--- src/rtl/aes_stream_pkg.sv ---
// Shared constants for the AES stream front-end: block width, FSM state codes, beat-width helpers.
package aes_stream_pkg;

    localparam int AES_BLK_W = 128;

    localparam logic [1:0] S_LOAD  = 2'd0;
    localparam logic [1:0] S_START = 2'd1;
    localparam logic [1:0] S_WAIT  = 2'd2;
    localparam logic [1:0] S_DRAIN = 2'd3;

    function automatic int beats(input int dw);
        return AES_BLK_W / dw;
    endfunction

    function automatic bit dw_legal(input int dw);
        return (dw == 8) || (dw == 16) || (dw == 32) || (dw == 64) || (dw == 128);
    endfunction

    // A single-beat block still needs a 1-bit counter so the port-free logic stays uniform.
    function automatic int cnt_width(input int dw);
        return (beats(dw) > 1) ? $clog2(beats(dw)) : 1;
    endfunction

endpackage

--- src/rtl/aes_stream_shreg.sv ---
// Parallel-load / DW-bit left-shift register used for the PT, KEY and CT block buffers.
module aes_stream_shreg
    import aes_stream_pkg::*;
#(
    parameter int W  = AES_BLK_W,
    parameter int DW = 8
) (
    input  logic          clk,
    input  logic          reset,
    input  logic          load,
    input  logic [W-1:0]  load_data,
    input  logic          shift,
    input  logic [DW-1:0] shift_in,
    output logic [W-1:0]  q
);

    logic [W-1:0] shifted;

    generate
        if (DW == W) begin : g_full
            assign shifted = shift_in;
        end else begin : g_part
            assign shifted = {q[W-DW-1:0], shift_in};
        end
    endgenerate

    always_ff @(posedge clk) begin
        if (!reset) begin
            q <= '0;
        end else if (load) begin
            q <= load_data;
        end else if (shift) begin
            q <= shifted;
        end
    end

endmodule

--- src/rtl/aes_stream_ctrl.sv ---
// Stream front-end for a 128-bit AES core: DW-bit PT/KEY beats in, one core launch, DW-bit CT beats out.
// Optional AES_STREAM_KEY_REUSE_EN adds key_load so a block may reuse the previously loaded key.
module aes_stream_ctrl
    import aes_stream_pkg::*;
#(
    parameter int DW = 8
) (
    input  logic                 clk,
    input  logic                 reset,
    input  logic                 valid,
    input  logic [DW-1:0]        PT,
    input  logic [DW-1:0]        KEY,
`ifdef AES_STREAM_KEY_REUSE_EN
    input  logic                 key_load,
`endif
    output logic                 ready,
    output logic                 ct_valid,
    output logic [DW-1:0]        CT,
    input  logic                 ct_ready,
    output logic                 busy,
    output logic                 core_start,
    output logic [AES_BLK_W-1:0] core_pt,
    output logic [AES_BLK_W-1:0] core_key,
    input  logic                 core_done,
    input  logic [AES_BLK_W-1:0] core_ct
);

    localparam int BEATS = beats(DW);
    localparam int CW    = cnt_width(DW);
    localparam logic [CW-1:0] LAST = CW'(BEATS - 1);

    generate
        if (!dw_legal(DW)) begin : g_bad_dw
            $error("aes_stream_ctrl: DW must be one of 8, 16, 32, 64, 128");
        end
    endgenerate

    logic [1:0]           state;
    logic [CW-1:0]        cnt;
    logic                 in_fire;
    logic                 out_fire;
    logic                 last_beat;
    logic                 key_shift;
    logic                 ct_load;
    logic [AES_BLK_W-1:0] ct_q;

    assign ready      = reset && (state == S_LOAD);
    assign ct_valid   = (state == S_DRAIN);
    assign core_start = (state == S_START);
    assign busy       = (state != S_LOAD);
    assign in_fire    = valid && ready;
    assign out_fire   = ct_valid && ct_ready;
    assign last_beat  = (cnt == LAST);
    assign ct_load    = (state == S_WAIT) && core_done;
    assign CT         = ct_q[AES_BLK_W-1 -: DW];

`ifdef AES_STREAM_KEY_REUSE_EN
    // key_load is only meaningful on the first beat; later beats follow the latched choice.
    logic key_sel;

    always_ff @(posedge clk) begin
        if (!reset) begin
            key_sel <= 1'b1;
        end else if (in_fire && (cnt == '0)) begin
            key_sel <= key_load;
        end
    end

    assign key_shift = in_fire && ((cnt == '0) ? key_load : key_sel);
`else
    assign key_shift = in_fire;
`endif

    always_ff @(posedge clk) begin
        if (!reset) begin
            state <= S_LOAD;
            cnt   <= '0;
        end else begin
            case (state)
                S_LOAD: begin
                    if (in_fire) begin
                        if (last_beat) begin
                            cnt   <= '0;
                            state <= S_START;
                        end else begin
                            cnt <= cnt + CW'(1);
                        end
                    end
                end
                S_START: state <= S_WAIT;
                S_WAIT: begin
                    if (core_done) begin
                        state <= S_DRAIN;
                    end
                end
                S_DRAIN: begin
                    if (out_fire) begin
                        if (last_beat) begin
                            cnt   <= '0;
                            state <= S_LOAD;
                        end else begin
                            cnt <= cnt + CW'(1);
                        end
                    end
                end
                default: state <= S_LOAD;
            endcase
        end
    end

    aes_stream_shreg #(.W(AES_BLK_W), .DW(DW)) u_pt_reg (
        .clk(clk), .reset(reset), .load(1'b0), .load_data('0),
        .shift(in_fire), .shift_in(PT), .q(core_pt)
    );

    aes_stream_shreg #(.W(AES_BLK_W), .DW(DW)) u_key_reg (
        .clk(clk), .reset(reset), .load(1'b0), .load_data('0),
        .shift(key_shift), .shift_in(KEY), .q(core_key)
    );

    aes_stream_shreg #(.W(AES_BLK_W), .DW(DW)) u_ct_reg (
        .clk(clk), .reset(reset), .load(ct_load), .load_data(core_ct),
        .shift(out_fire), .shift_in('0), .q(ct_q)
    );

    // Only the top beat of the CT buffer leaves the block; the rest exists to be shifted up.
    generate
        if (DW < AES_BLK_W) begin : g_ct_tail
            logic unused_ct_tail;
            assign unused_ct_tail = ^ct_q[AES_BLK_W-DW-1:0];
        end
    endgenerate

endmodule

--- config.mk ---
export PLATFORM = asap7
export DESIGN_NAME = aes_stream_ctrl
export DESIGN_NICKNAME = d
export VERILOG_FILES = /design/src/rtl/aes_stream_pkg.sv /design/src/rtl/aes_stream_shreg.sv /design/src/rtl/aes_stream_ctrl.sv
export SDC_FILE = /design/constraint.sdc
export NUM_CORES = 1
export LEC_CHECK = 0
export BUFFER_PORTS_ARGS = -buffer_cell BUFx3_ASAP7_75t_R
export CAP_MARGIN = 5
export CORE_MARGIN = 2
export CORE_UTILIZATION = 35
export CORNER = WC
export CTS_CLUSTER_DIAMETER = 25
export DETAILED_ROUTE_END_ITERATION = 12
export HOLD_SLACK_MARGIN = 8.0
export PLACE_DENSITY = 0.65
export SLEW_MARGIN = 10
export SYNTH_ARGS = -nofsm -noshare
export SYNTH_HDL_FRONTEND = slang
export SYNTH_SLANG_ARGS = --single-unit
--- constraint.sdc ---
# times in ps, capacitances in fF
create_clock -name clk -period 460 [get_ports clk]
set_input_delay 23 -clock clk [delete_from_list [all_inputs] [get_ports clk]]
set_output_delay 23 -clock clk [all_outputs]
set_load 3 [all_outputs]
==> results.sh, run 1 <==
export IMPL_synthesis_instances=2374
export IMPL_finalCriticalPeriod_ps=459
export IMPL_floorplan_core_area_um2=793
export IMPL_power_ir_vdd_worst_mv=2.26
export IMPL_crit_top_cell="BUFx2_ASAP7_75t_R"
export IMPL_critical_path_startpoint_type="flop"
export IMPL_most_used_cells_in_the_layout_excluding_fill_and_tap_cells="BUFx3_ASAP7_75t_R (421), DFFHQNx1_ASAP7_75t_R (388), INVx1_ASAP7_75t_R (387)"
export IMPL_tritoncts="built"
export IMPL_p_clk_share_pct=36.7
export IMPL_post_route_period_util_pct=99.7
export IMPL_area_growth_synth_to_final_pct=14.5
export IMPL_crit_path_max_fanout=19
export IMPL_num_nets_final=2812
export IMPL_dpl_hpwl_mm=4.83
export IMPL_cts_htree_levels=1
export IMPL_diodes=0
export IMPL_worst_endpoint_required_ps=576
export IMPL_critPathTopFamily="simple AND/OR/NAND/NOR gates"
export IMPL_dp_slack_ps=8.23
export IMPL_critical_path_cell_list="BUFx2 > BUFx2 > NOR2x1 > AND2x2 > BUFx2 > OA21x2 > BUFx2"
export IMPL_tightestPinTransition_ps=229
export IMPL_p_switching_uw=453
export IMPL_insertion_delay_ps=138
export IMPL_final_antenna_net_count=0
export IMPL_min_path_cells=4
export IMPL_final_core_util_pct=40.6
export IMPL_power_leakage_uw=4.43
export IMPL_setup_tns_ps=0
export IMPL_crit_buf_inv=4
export IMPL_vias=20325
export IMPL_ys_seq_area_share_pct=40.5
export IMPL_min_path_type="in -> reg"
export IMPL_synthesis_area_per_instance_um2=0.118
export IMPL_synthesized_nets=2523
export IMPL_clk_pin_slew_worst_paths_ps=24
export IMPL_synth_cell_type_count=26
export IMPL_final_max_slew_viol_count=0
export IMPL_pwr_share_seq_pct=47.3
export IMPL_outcome="completed"
export IMPL_first_pass_iters=4
export IMPL_worst_hold_path_endpoint="u_key_reg.q[127]"
export IMPL_setup_viol=0
export IMPL_mostFrequentLayoutCell="BUFx3_ASAP7_75t_R"
export IMPL_grt_setup_unrepaired="true"
export IMPL_ys_ff_latch=390
export IMPL_critical_path_class="reg -> reg"
export IMPL_drv_max_cap_violation_count=0
export IMPL_cts_max_path_bufs=3
export IMPL_layout_drive_gt1_share_pct=47.3
export IMPL_clock_sink_total=390
export IMPL_worst_endpoint_arrival_ps=574
export IMPL_die_area_um2=1050
export IMPL_hold_ws_ps=13.8
export IMPL_global_route_wire_length_before_repair_mm=10.5
export IMPL_r2r_worst_path_cells=7
export IMPL_post_route_drc_count=0
export IMPL_critPathMaxStageDelay_ps=115
export IMPL_nFillCells=3687
export IMPL_endpoint_kind="flop"
export IMPL_multi_input_comb_area_um2=103
export IMPL_hold_start="valid"
export IMPL_initial_utilization_pct=35.4
export IMPL_gp_congestion=0.577
export IMPL_largest_net_degree_at_the_start_of_global_routing=120
export IMPL_grt_overflow_total=0
export IMPL_slowest_stage="DFFHQNx3_ASAP7_75t_R"
export IMPL_layout_setup_ws_ps=1.18
export IMPL_critical_path_reg2reg_endpoint="u_ct_reg.q[0]"
export IMPL_area_sequential_um2=114
export IMPL_vias_in_the_first_global_route=18625
export IMPL_die_height_um=32.3
export IMPL_synth_area_um2=281
export IMPL_worstSetupPathDepth=7
export IMPL_synthesis_yosys_warnings=1
export IMPL_boundaryPins=417
export IMPL_power_switching_fraction_pct=25.0
export IMPL_drt_wl_total_mm=7.07
export IMPL_setup_skew_after_layout_ps=14.4
export IMPL_starting_drt_drc_count=690
export IMPL_detail_route_vias_per_cell=6.91
export IMPL_achievable_frequency_ghz=2.18
export IMPL_rr_startpoint="state[1]"
export IMPL_numCtsBuffers=24
export IMPL_die_w_um=32.3
export IMPL_buffer_ports_inserted=416
export IMPL_timing_hold_violations_final=0
export IMPL_combPwrFrac_pct=16.0
export IMPL_r2r_slack_ps=1
export IMPL_wirelength_per_cell_um=2.40
export IMPL_internal_power_uw=1350
export IMPL_clk_root_buffer_cell="BUFx8_ASAP7_75t_R"
export IMPL_rows=104
export IMPL_timing_max_slew_rel_slack_pct=28.4
export IMPL_p_per_area_nw_per_um2=5620
export IMPL_groute_usage_overall_pct=7.75
==> cell type report <==
class                   instances  share of cell area (%)
clock buffers                  38                    3.18
clock inverters                 6                   0.249
inverters                     390                    5.34
multi-input cells            1044                    32.0
flip-flops and latches        390                    35.4
well taps                     261                    2.37
repair buffers                813                    21.5
==> per-layer routing <==
metal / vias to the layer above / routed length [um] / global-route usage, %
M1: 7933 / - / -
M2: 10671 / 2470 / 16.5
M3: 1427 / 3280 / 15.2
M4: 294 / 970 / 3.93
M5: 0 / 354 / 2.21
M6: 0 / 0 / 0
M7: - / 0 / 0
==> registers in the layout, summed over array words and instances, names as in the netlist <==
name / cells
u_ct_reg.q: 128
cnt: 4
state: 2
u_pt_reg.q: 128
u_key_reg.q: 128
==> tightest hold or removal path, stage by stage <==
cell and delay (ps):
BUFx3_ASAP7_75t_R 23, INVx1_ASAP7_75t_R 10, OR3x2_ASAP7_75t_R 40, OA211x2_ASAP7_75t_R 47
==> cells in the mapped netlist <==
library cell | instances | share of area, %
DFFHQNx1_ASAP7_75t_R | 390 | 40
AO21x1_ASAP7_75t_R | 136 | 4.2
XNOR2x2_ASAP7_75t_R | 1 | 0.057
OR3x2_ASAP7_75t_R | 1 | 0.036
BUFx4f_ASAP7_75t_R | 9 | 0.37
AND4x1_ASAP7_75t_R | 1 | 0.036
BUFx6f_ASAP7_75t_R | 27 | 1.4
AOI211x1_ASAP7_75t_R | 1 | 0.062
AO221x1_ASAP7_75t_R | 1 | 0.052
BUFx2_ASAP7_75t_R | 203 | 5.3
INVx2_ASAP7_75t_R | 1 | 0.021
NAND2x1_ASAP7_75t_R | 231 | 7.2
NOR2x1_ASAP7_75t_R | 5 | 0.16
AND3x1_ASAP7_75t_R | 20 | 0.62
NAND2x2_ASAP7_75t_R | 1 | 0.052
BUFx12f_ASAP7_75t_R | 2 | 0.19
AND2x2_ASAP7_75t_R | 11 | 0.34
OAI21x1_ASAP7_75t_R | 3 | 0.12
OA22x2_ASAP7_75t_R | 8 | 0.42
OA21x2_ASAP7_75t_R | 10 | 0.36
INVx1_ASAP7_75t_R | 389 | 6.1
AOI21x1_ASAP7_75t_R | 1 | 0.042
OR2x2_ASAP7_75t_R | 11 | 0.34
OR3x1_ASAP7_75t_R | 241 | 7.5
BUFx3_ASAP7_75t_R | 309 | 9.6
OA211x2_ASAP7_75t_R | 361 | 15
==> stage by stage <==
stage	std cells	power (uW)	cell area, um^2
final	2942	1810	322
after global routing	2942	1860	322
after CTS	2928	1820	319
after detailed placement	2546	1130	283
after global placement	2546	1130	283
after floorplan	2374	1080	281
==> power groups by stage <==
stage	Combinational, uW	Clock [uW]	Sequential (uW)
after floorplan	203	0	878
after global placement	249	0	881
after detailed placement	250	0	881
after CTS	288	672	856
after global routing	304	695	857
final	290	664	855
==> cells by family (layout without fill, tap and decap cells) <==
logic type | after synthesis | count (layout) | synth area share (%)
AO/OA/AOI/OAI | 521 | 521 | 20.3
XOR/XNOR | 1 | 1 | 0.0571
buffers and inverters | 940 | 1247 | 22.9
flip-flops | 390 | 390 | 40.5
AND/OR/NAND/NOR | 522 | 522 | 16.3
==> how the worst max path moves through the flow <==
stage	startpoint	to	slack, ps
global placement	state[0]	u_ct_reg.q[116]	10
finish	state[1]	u_ct_reg.q[0]	1
CTS	state[0]	core_start	-6
global route	state[1]	ct_valid	-18
detailed placement	state[0]	u_ct_reg.q[83]	8
floorplan	state[0]	u_pt_reg.q[75]	85
==> what timing repair did <==
item	4_1_cts	5_1_grt
hold endpoints to repair	175	2
setup buffers	2	10
endpoints found under the setup margin	2	316
hold buffers	336	2
gates resized for setup	19	32
cloned	0	2
pin swaps	0	6
Note: power is estimated with default switching activity, not from simulation.
==> run 2: changes to the inputs <==
- BUFFER_PORTS_ARGS: -buffer_cell BUFx3_ASAP7_75t_R -> -buffer_cell BUFx2_ASAP7_75t_R
- CTS_BUF_LIST: unset -> BUFx8_ASAP7_75t_R
==> run 2 against run 1 <==
Effect of this change:
- first-iteration DRC count shrank 1.4%
- count of clock-buffer cells in the layout grew 26
- combinational power shrank 11%
==> results.sh, run 2 (synthesized netlist as in run 1, its figures left out) <==
export IMPL_routed_length_on_m2_mm=2.39
export IMPL_placement_cell_area_um2=277
export IMPL_combPwrFrac_pct=14.5
export IMPL_crit_buf_inv=2
export IMPL_vias=19793
export IMPL_power_switching_fraction_pct=25.0
export IMPL_clock_sink_total=390
export IMPL_power_leakage_uw=3.98
export IMPL_tightestPinTransition_ps=267
export IMPL_timing_max_slew_rel_slack_pct=16.7
export IMPL_cts_max_path_bufs=3
export IMPL_drv_max_cap_violation_count=0
export IMPL_rows=104
export IMPL_tritoncts="built"
export IMPL_first_pass_iters=4
export IMPL_drt_wl_total_mm=6.88
export IMPL_setup_skew_after_layout_ps=9.13
export IMPL_finalCriticalPeriod_ps=448
export IMPL_die_area_um2=1050
export IMPL_critical_path_class="reg -> reg"
export IMPL_insertion_delay_ps=125
export IMPL_die_height_um=32.3
export IMPL_setup_tns_ps=0
export IMPL_detailroute_wirelength_m4_um=946
export IMPL_min_path_type="in -> reg"
export IMPL_endpoint_kind="flop"
export IMPL_global_route_wire_length_before_repair_mm=10.2
export IMPL_starting_drt_drc_count=680
export IMPL_power_total_uw=1780
export IMPL_detail_route_vias_per_cell=6.95
export IMPL_placed_cells=2548
export IMPL_die_w_um=32.3
export IMPL_timing_hold_violations_final=0
export IMPL_worst_endpoint_required_ps=577
export IMPL_critPathTopFamily="compound AO/OA/AOI/OAI gates"
export IMPL_reg_top3="u_ct_reg.q (128), u_key_reg.q (128), u_pt_reg.q (128)"
export IMPL_cts_htree_levels=2
export IMPL_postLayoutCellArea_um2=307
export IMPL_pwr_share_seq_pct=48.1
export IMPL_most_used_cells_in_the_layout_excluding_fill_and_tap_cells="BUFx2_ASAP7_75t_R (635), INVx1_ASAP7_75t_R (403), DFFHQNx1_ASAP7_75t_R (388)"
export IMPL_outcome="completed"
export IMPL_floorplan_core_area_um2=793
export IMPL_wirelength_per_cell_um=2.42
export IMPL_grt_setup_unrepaired="true"
export IMPL_post_route_drc_count=0
export IMPL_grt_overflow_total=0
export IMPL_groute_usage_overall_pct=7.57
export IMPL_crit_path_max_fanout=58
export IMPL_num_nets_final=2698
export IMPL_p_switching_uw=444
export IMPL_dpl_hpwl_mm=4.78
export IMPL_nFillCells=3630
export IMPL_final_max_slew_viol_count=0
export IMPL_internal_power_uw=1330
export IMPL_post_route_period_util_pct=97.3
export IMPL_p_per_area_nw_per_um2=5790
export IMPL_worst_endpoint_arrival_ps=564
export IMPL_critical_path_startpoint_type="flop"
export IMPL_gp_congestion=0.576
export IMPL_clk_root_buffer_cell="BUFx8_ASAP7_75t_R"
export IMPL_finalNonFillerCells=2847
export IMPL_vias_in_the_first_global_route=18324
export IMPL_diodes=0
export IMPL_boundaryPins=417
export IMPL_slowest_stage="DFFHQNx3_ASAP7_75t_R"
export IMPL_buffer_ports_inserted=416
export IMPL_power_ir_vdd_worst_mv=1.91
export IMPL_m3WireLength_mm=3.18
export IMPL_critPathMaxStageDelay_ps=115
export IMPL_largest_net_degree_at_the_start_of_global_routing=125
export IMPL_critical_path_cell_list="BUFx2 > NAND2x2 > OA21x2 > NOR2x1 > BUFx10 > OA211x2"
export IMPL_layout_drive_gt1_share_pct=44.7
export IMPL_p_clk_share_pct=37.4
export IMPL_setup_viol=0
export IMPL_achievable_frequency_ghz=2.23
export IMPL_area_growth_synth_to_final_pct=9.42
export IMPL_numCtsBuffers=50
export IMPL_mostFrequentLayoutCell="BUFx2_ASAP7_75t_R"
export IMPL_final_antenna_net_count=0
export IMPL_clk_pin_slew_worst_paths_ps=20
export IMPL_initial_utilization_pct=35.4
-- run 2: stage by stage --
step	util, %	hold WS [ps]	setup WS (ps)
4_1_cts	38.5	8.53	-14.7
3_5_place_dp	34.9	61.7	3.12
5_1_grt	38.8	8.68	-4.36
2_1_floorplan	-	33.7	85.0
6_report	38.8	15.7	12.3
3_3_place_gp	34.9	61.3	3.97
-- run 2: worst paths after layout --
check / from / end / slack, ps / cells past startpoint
setup / recovery: state[0] / u_ct_reg.q[106] / 12 / 6
hold / removal: core_done / u_ct_reg.q[0] / 16 / 5
setup reg to reg: state[0] / u_ct_reg.q[106] / 12 / 6
hold reg to reg: u_pt_reg.q[75] / u_pt_reg.q[83] / 98 / 2
-- run 2: cell type report --
type                    count  area (um^2)  share of cell area, %
multi-input cells        1044          103                   33.5
flip-flops and latches    390          114                   37.0
well taps                 261         7.61                   2.48
clock inverters            25         1.39                  0.450
inverters                 390         17.2                   5.60
clock buffers              64         11.2                   3.64
repair buffers            673         53.3                   17.3
-- run 2: repair_timing --
| item | in CTS | in global routing |
|---|---|---|
| hold buffers | 206 | 0 |
| pin swaps | 0 | 1 |
| setup buffers | 1 | 1 |
| endpoints found under the hold margin | 171 | 0 |
| gates resized for setup | 18 | 26 |
| endpoints found under the setup margin | 2 | 251 |
-- run 2: power groups by stage --
stage                     registers [uW]  logic [uW]  clock network [uW]
after floorplan                      878         203                   0
after global placement               881         229                   0
after detailed placement             881         230                   0
after CTS                            856         255                 674
after global routing                 858         271                 701
final                                856         258                 665
-- run 2: tightest hold or removal path, delay by kind of cell --
family	cells	cell delay (ps)
AOI/OAI and AO/OA	2	70
and+or+nand+nor	2	34
buffers and inverters	1	32
-- run 2: routing by layer --
layer / GRT usage, % / part of all wire [%] / vias to the layer above
M4: 4.14 / 14 / 328
M7: 0 / 0 / -
M6: 0 / 0 / 0
M1: - / - / 7724
M5: 2.49 / 5.3 / 0
M2: 15.6 / 35 / 10374
M3: 14.9 / 46 / 1367
==> run 3: changes to the inputs <==
- CORE_ASPECT_RATIO: unset -> 0.6
- CORE_UTILIZATION: 35 -> 58
- PLACE_DENSITY: 0.65 -> 0.93
- REMOVE_ABC_BUFFERS: unset -> 1
==> run 3 against run 2 <==
Effect of this change:
- the run now ends with negative setup slack unresolved
- fmax decreased by 4.8%
- critical path type is now reg -> out
- clock skew decreased by 1.4 ps
- sequential power about the same
- critical path depth decreased by 3
- largest power group unchanged
==> results.sh, run 3 (synthesized netlist as in run 1, its figures left out) <==
export IMPL_drt_wl_total_mm=6.49
export IMPL_tightestPinTransition_ps=257
export IMPL_insertion_delay_ps=119
export IMPL_routed_top_layer="M6"
export IMPL_area_sequential_um2=114
export IMPL_p_per_area_nw_per_um2=5580
export IMPL_crit_buf_inv=2
export IMPL_die_area_um2=682
export IMPL_setup_viol=1
export IMPL_outcome="complete, but fails checks"
export IMPL_rows=62
export IMPL_global_route_wire_length_before_repair_mm=9.75
export IMPL_timing_hold_violations_final=0
export IMPL_critical_path_class="reg -> out"
export IMPL_final_antenna_net_count=0
export IMPL_tritoncts="built"
export IMPL_worst_endpoint_required_ps=437
export IMPL_critical_path_cell_list="BUFx10 > AND3x1 > BUFx2"
export IMPL_routed_length_on_m2_mm=1.88
export IMPL_initial_utilization_pct=59.2
export IMPL_first_pass_iters=4
export IMPL_timing_max_slew_rel_slack_pct=19.8
export IMPL_clk_root_buffer_cell="BUFx8_ASAP7_75t_R"
export IMPL_power_ir_vdd_worst_mv=2.74
export IMPL_clock_sink_total=390
export IMPL_mostFrequentLayoutCell="BUFx2_ASAP7_75t_R"
export IMPL_dp_slack_ps=15.5
export IMPL_largest_net_degree_at_the_start_of_global_routing=110
export IMPL_post_route_drc_count=0
export IMPL_dpl_hpwl_mm=4.34
export IMPL_layout_setup_ws_ps=-10.5
export IMPL_die_w_um=32.4
export IMPL_post_route_period_util_pct=102
export IMPL_reg_top3="u_ct_reg.q (128), u_key_reg.q (128), u_pt_reg.q (128)"
export IMPL_die_height_um=21.1
export IMPL_critPathMaxStageDelay_ps=107
export IMPL_floorplan_core_area_um2=475
export IMPL_hold_ws_ps=17.1
export IMPL_endpoint_kind="primary output"
export IMPL_failing_checks="negative setup slack"
export IMPL_nFillCells=1958
export IMPL_boundaryPins=417
export IMPL_placed_cells=2454
export IMPL_multi_input_comb_area_um2=103
export IMPL_final_max_slew_viol_count=0
export IMPL_finalCriticalPeriod_ps=470
export IMPL_m3WireLength_mm=3.27
export IMPL_numCtsBuffers=44
export IMPL_diodes=0
export IMPL_finalNonFillerCells=2739
export IMPL_detailroute_wirelength_m4_um=852
export IMPL_critPathTopFamily="flip-flops"
export IMPL_drv_max_cap_violation_count=0
export IMPL_min_path_type="in -> reg"
export IMPL_grt_setup_unrepaired="true"
export IMPL_vias_in_the_first_global_route=18697
export IMPL_vias=20412
export IMPL_cts_max_path_bufs=3
export IMPL_cts_htree_levels=2
export IMPL_setup_skew_after_layout_ps=7.77
export IMPL_achievable_frequency_ghz=2.13
export IMPL_power_total_uw=1680
export IMPL_crit_path_max_fanout=90
export IMPL_worst_endpoint_arrival_ps=447
export IMPL_groute_usage_overall_pct=10.9
export IMPL_area_growth_synth_to_final_pct=7.24
export IMPL_critical_path_startpoint_type="flop"
export IMPL_most_used_cells_in_the_layout_excluding_fill_and_tap_cells="BUFx2_ASAP7_75t_R (638), INVx1_ASAP7_75t_R (405), DFFHQNx1_ASAP7_75t_R (388)"
export IMPL_grt_overflow_total=0
export IMPL_layout_drive_gt1_share_pct=44.6
export IMPL_slowest_stage="DFFHQNx3_ASAP7_75t_R"
export IMPL_gp_congestion=0.576
export IMPL_power_leakage_uw=3.92
export IMPL_starting_drt_drc_count=950
export IMPL_num_nets_final=2702
export IMPL_buffer_ports_inserted=416
export IMPL_clk_pin_slew_worst_paths_ps=24
export IMPL_r2r_slack_ps=6
export IMPL_detail_route_vias_per_cell=7.45
export IMPL_wirelength_per_cell_um=2.37
[run 3: cell count changes in the layout (fill, tap and decap cells not counted), sizes merged]
cell  change
BUF       -4
INV       +1
[run 3: worst paths after layout]
kind / from / endpoint / cells past startpoint
worst max-delay path: state[0] / ready / 3
worst min-delay path: PT[2] / u_pt_reg.q[2] / 5
worst max register to register: state[0] / u_ct_reg.q[84] / 7
worst min register to register: u_pt_reg.q[75] / u_pt_reg.q[83] / 2
[run 3: power by group]
group	total (uW)	leakage, uW	switching [uW]	internal [uW]
registers	855	1.04	21.5	832
logic	256	2.70	134	119
clock network	570	0.178	273	297
[run 3: per-stage QoR]
step | cell area (um^2) | TNS, ps | utilization (%)
3_3_place_gp | 275 | 0 | 57.9
6_report | 301 | -10.5 | 63.5
4_1_cts | 300 | -9.25 | 63.2
2_1_floorplan | 234 | -928213 | -
3_5_place_dp | 275 | 0 | 57.9
5_1_grt | 301 | -26.7 | 63.5
[run 3: layout make-up]
cell class	instances	area share (%)
Sequential cell	390	37.8
Timing Repair Buffer	683	17.5
Multi-Input combinational cell	1044	34.2
Tap cell	156	1.51
Clock inverter	26	0.435
Inverter	390	5.71
Clock buffer	50	2.90
[run 3: worst min-delay path, cell delays in order]
cell and delay, ps:
BUFx2_ASAP7_75t_R 23, BUFx2_ASAP7_75t_R 27, BUFx2_ASAP7_75t_R 26, BUFx2_ASAP7_75t_R 26
AO21x1_ASAP7_75t_R 30
[run 3: what timing repair did]
item	4_1_cts	5_1_grt
pin swaps	0	2
endpoints found under the setup margin	3	11
hold buffers	195	3
resized for setup	15	7
gates cloned	0	1
hold endpoints to repair	183	3
setup buffers	2	6
[run 3: routing by layer]
metal,GRT usage (%),vias to the layer above
M6,0.0448,0
M3,23.6,1762
M5,4.01,6
M1,-,7725
M2,21.3,10464
M4,3.96,455
M7,0,-
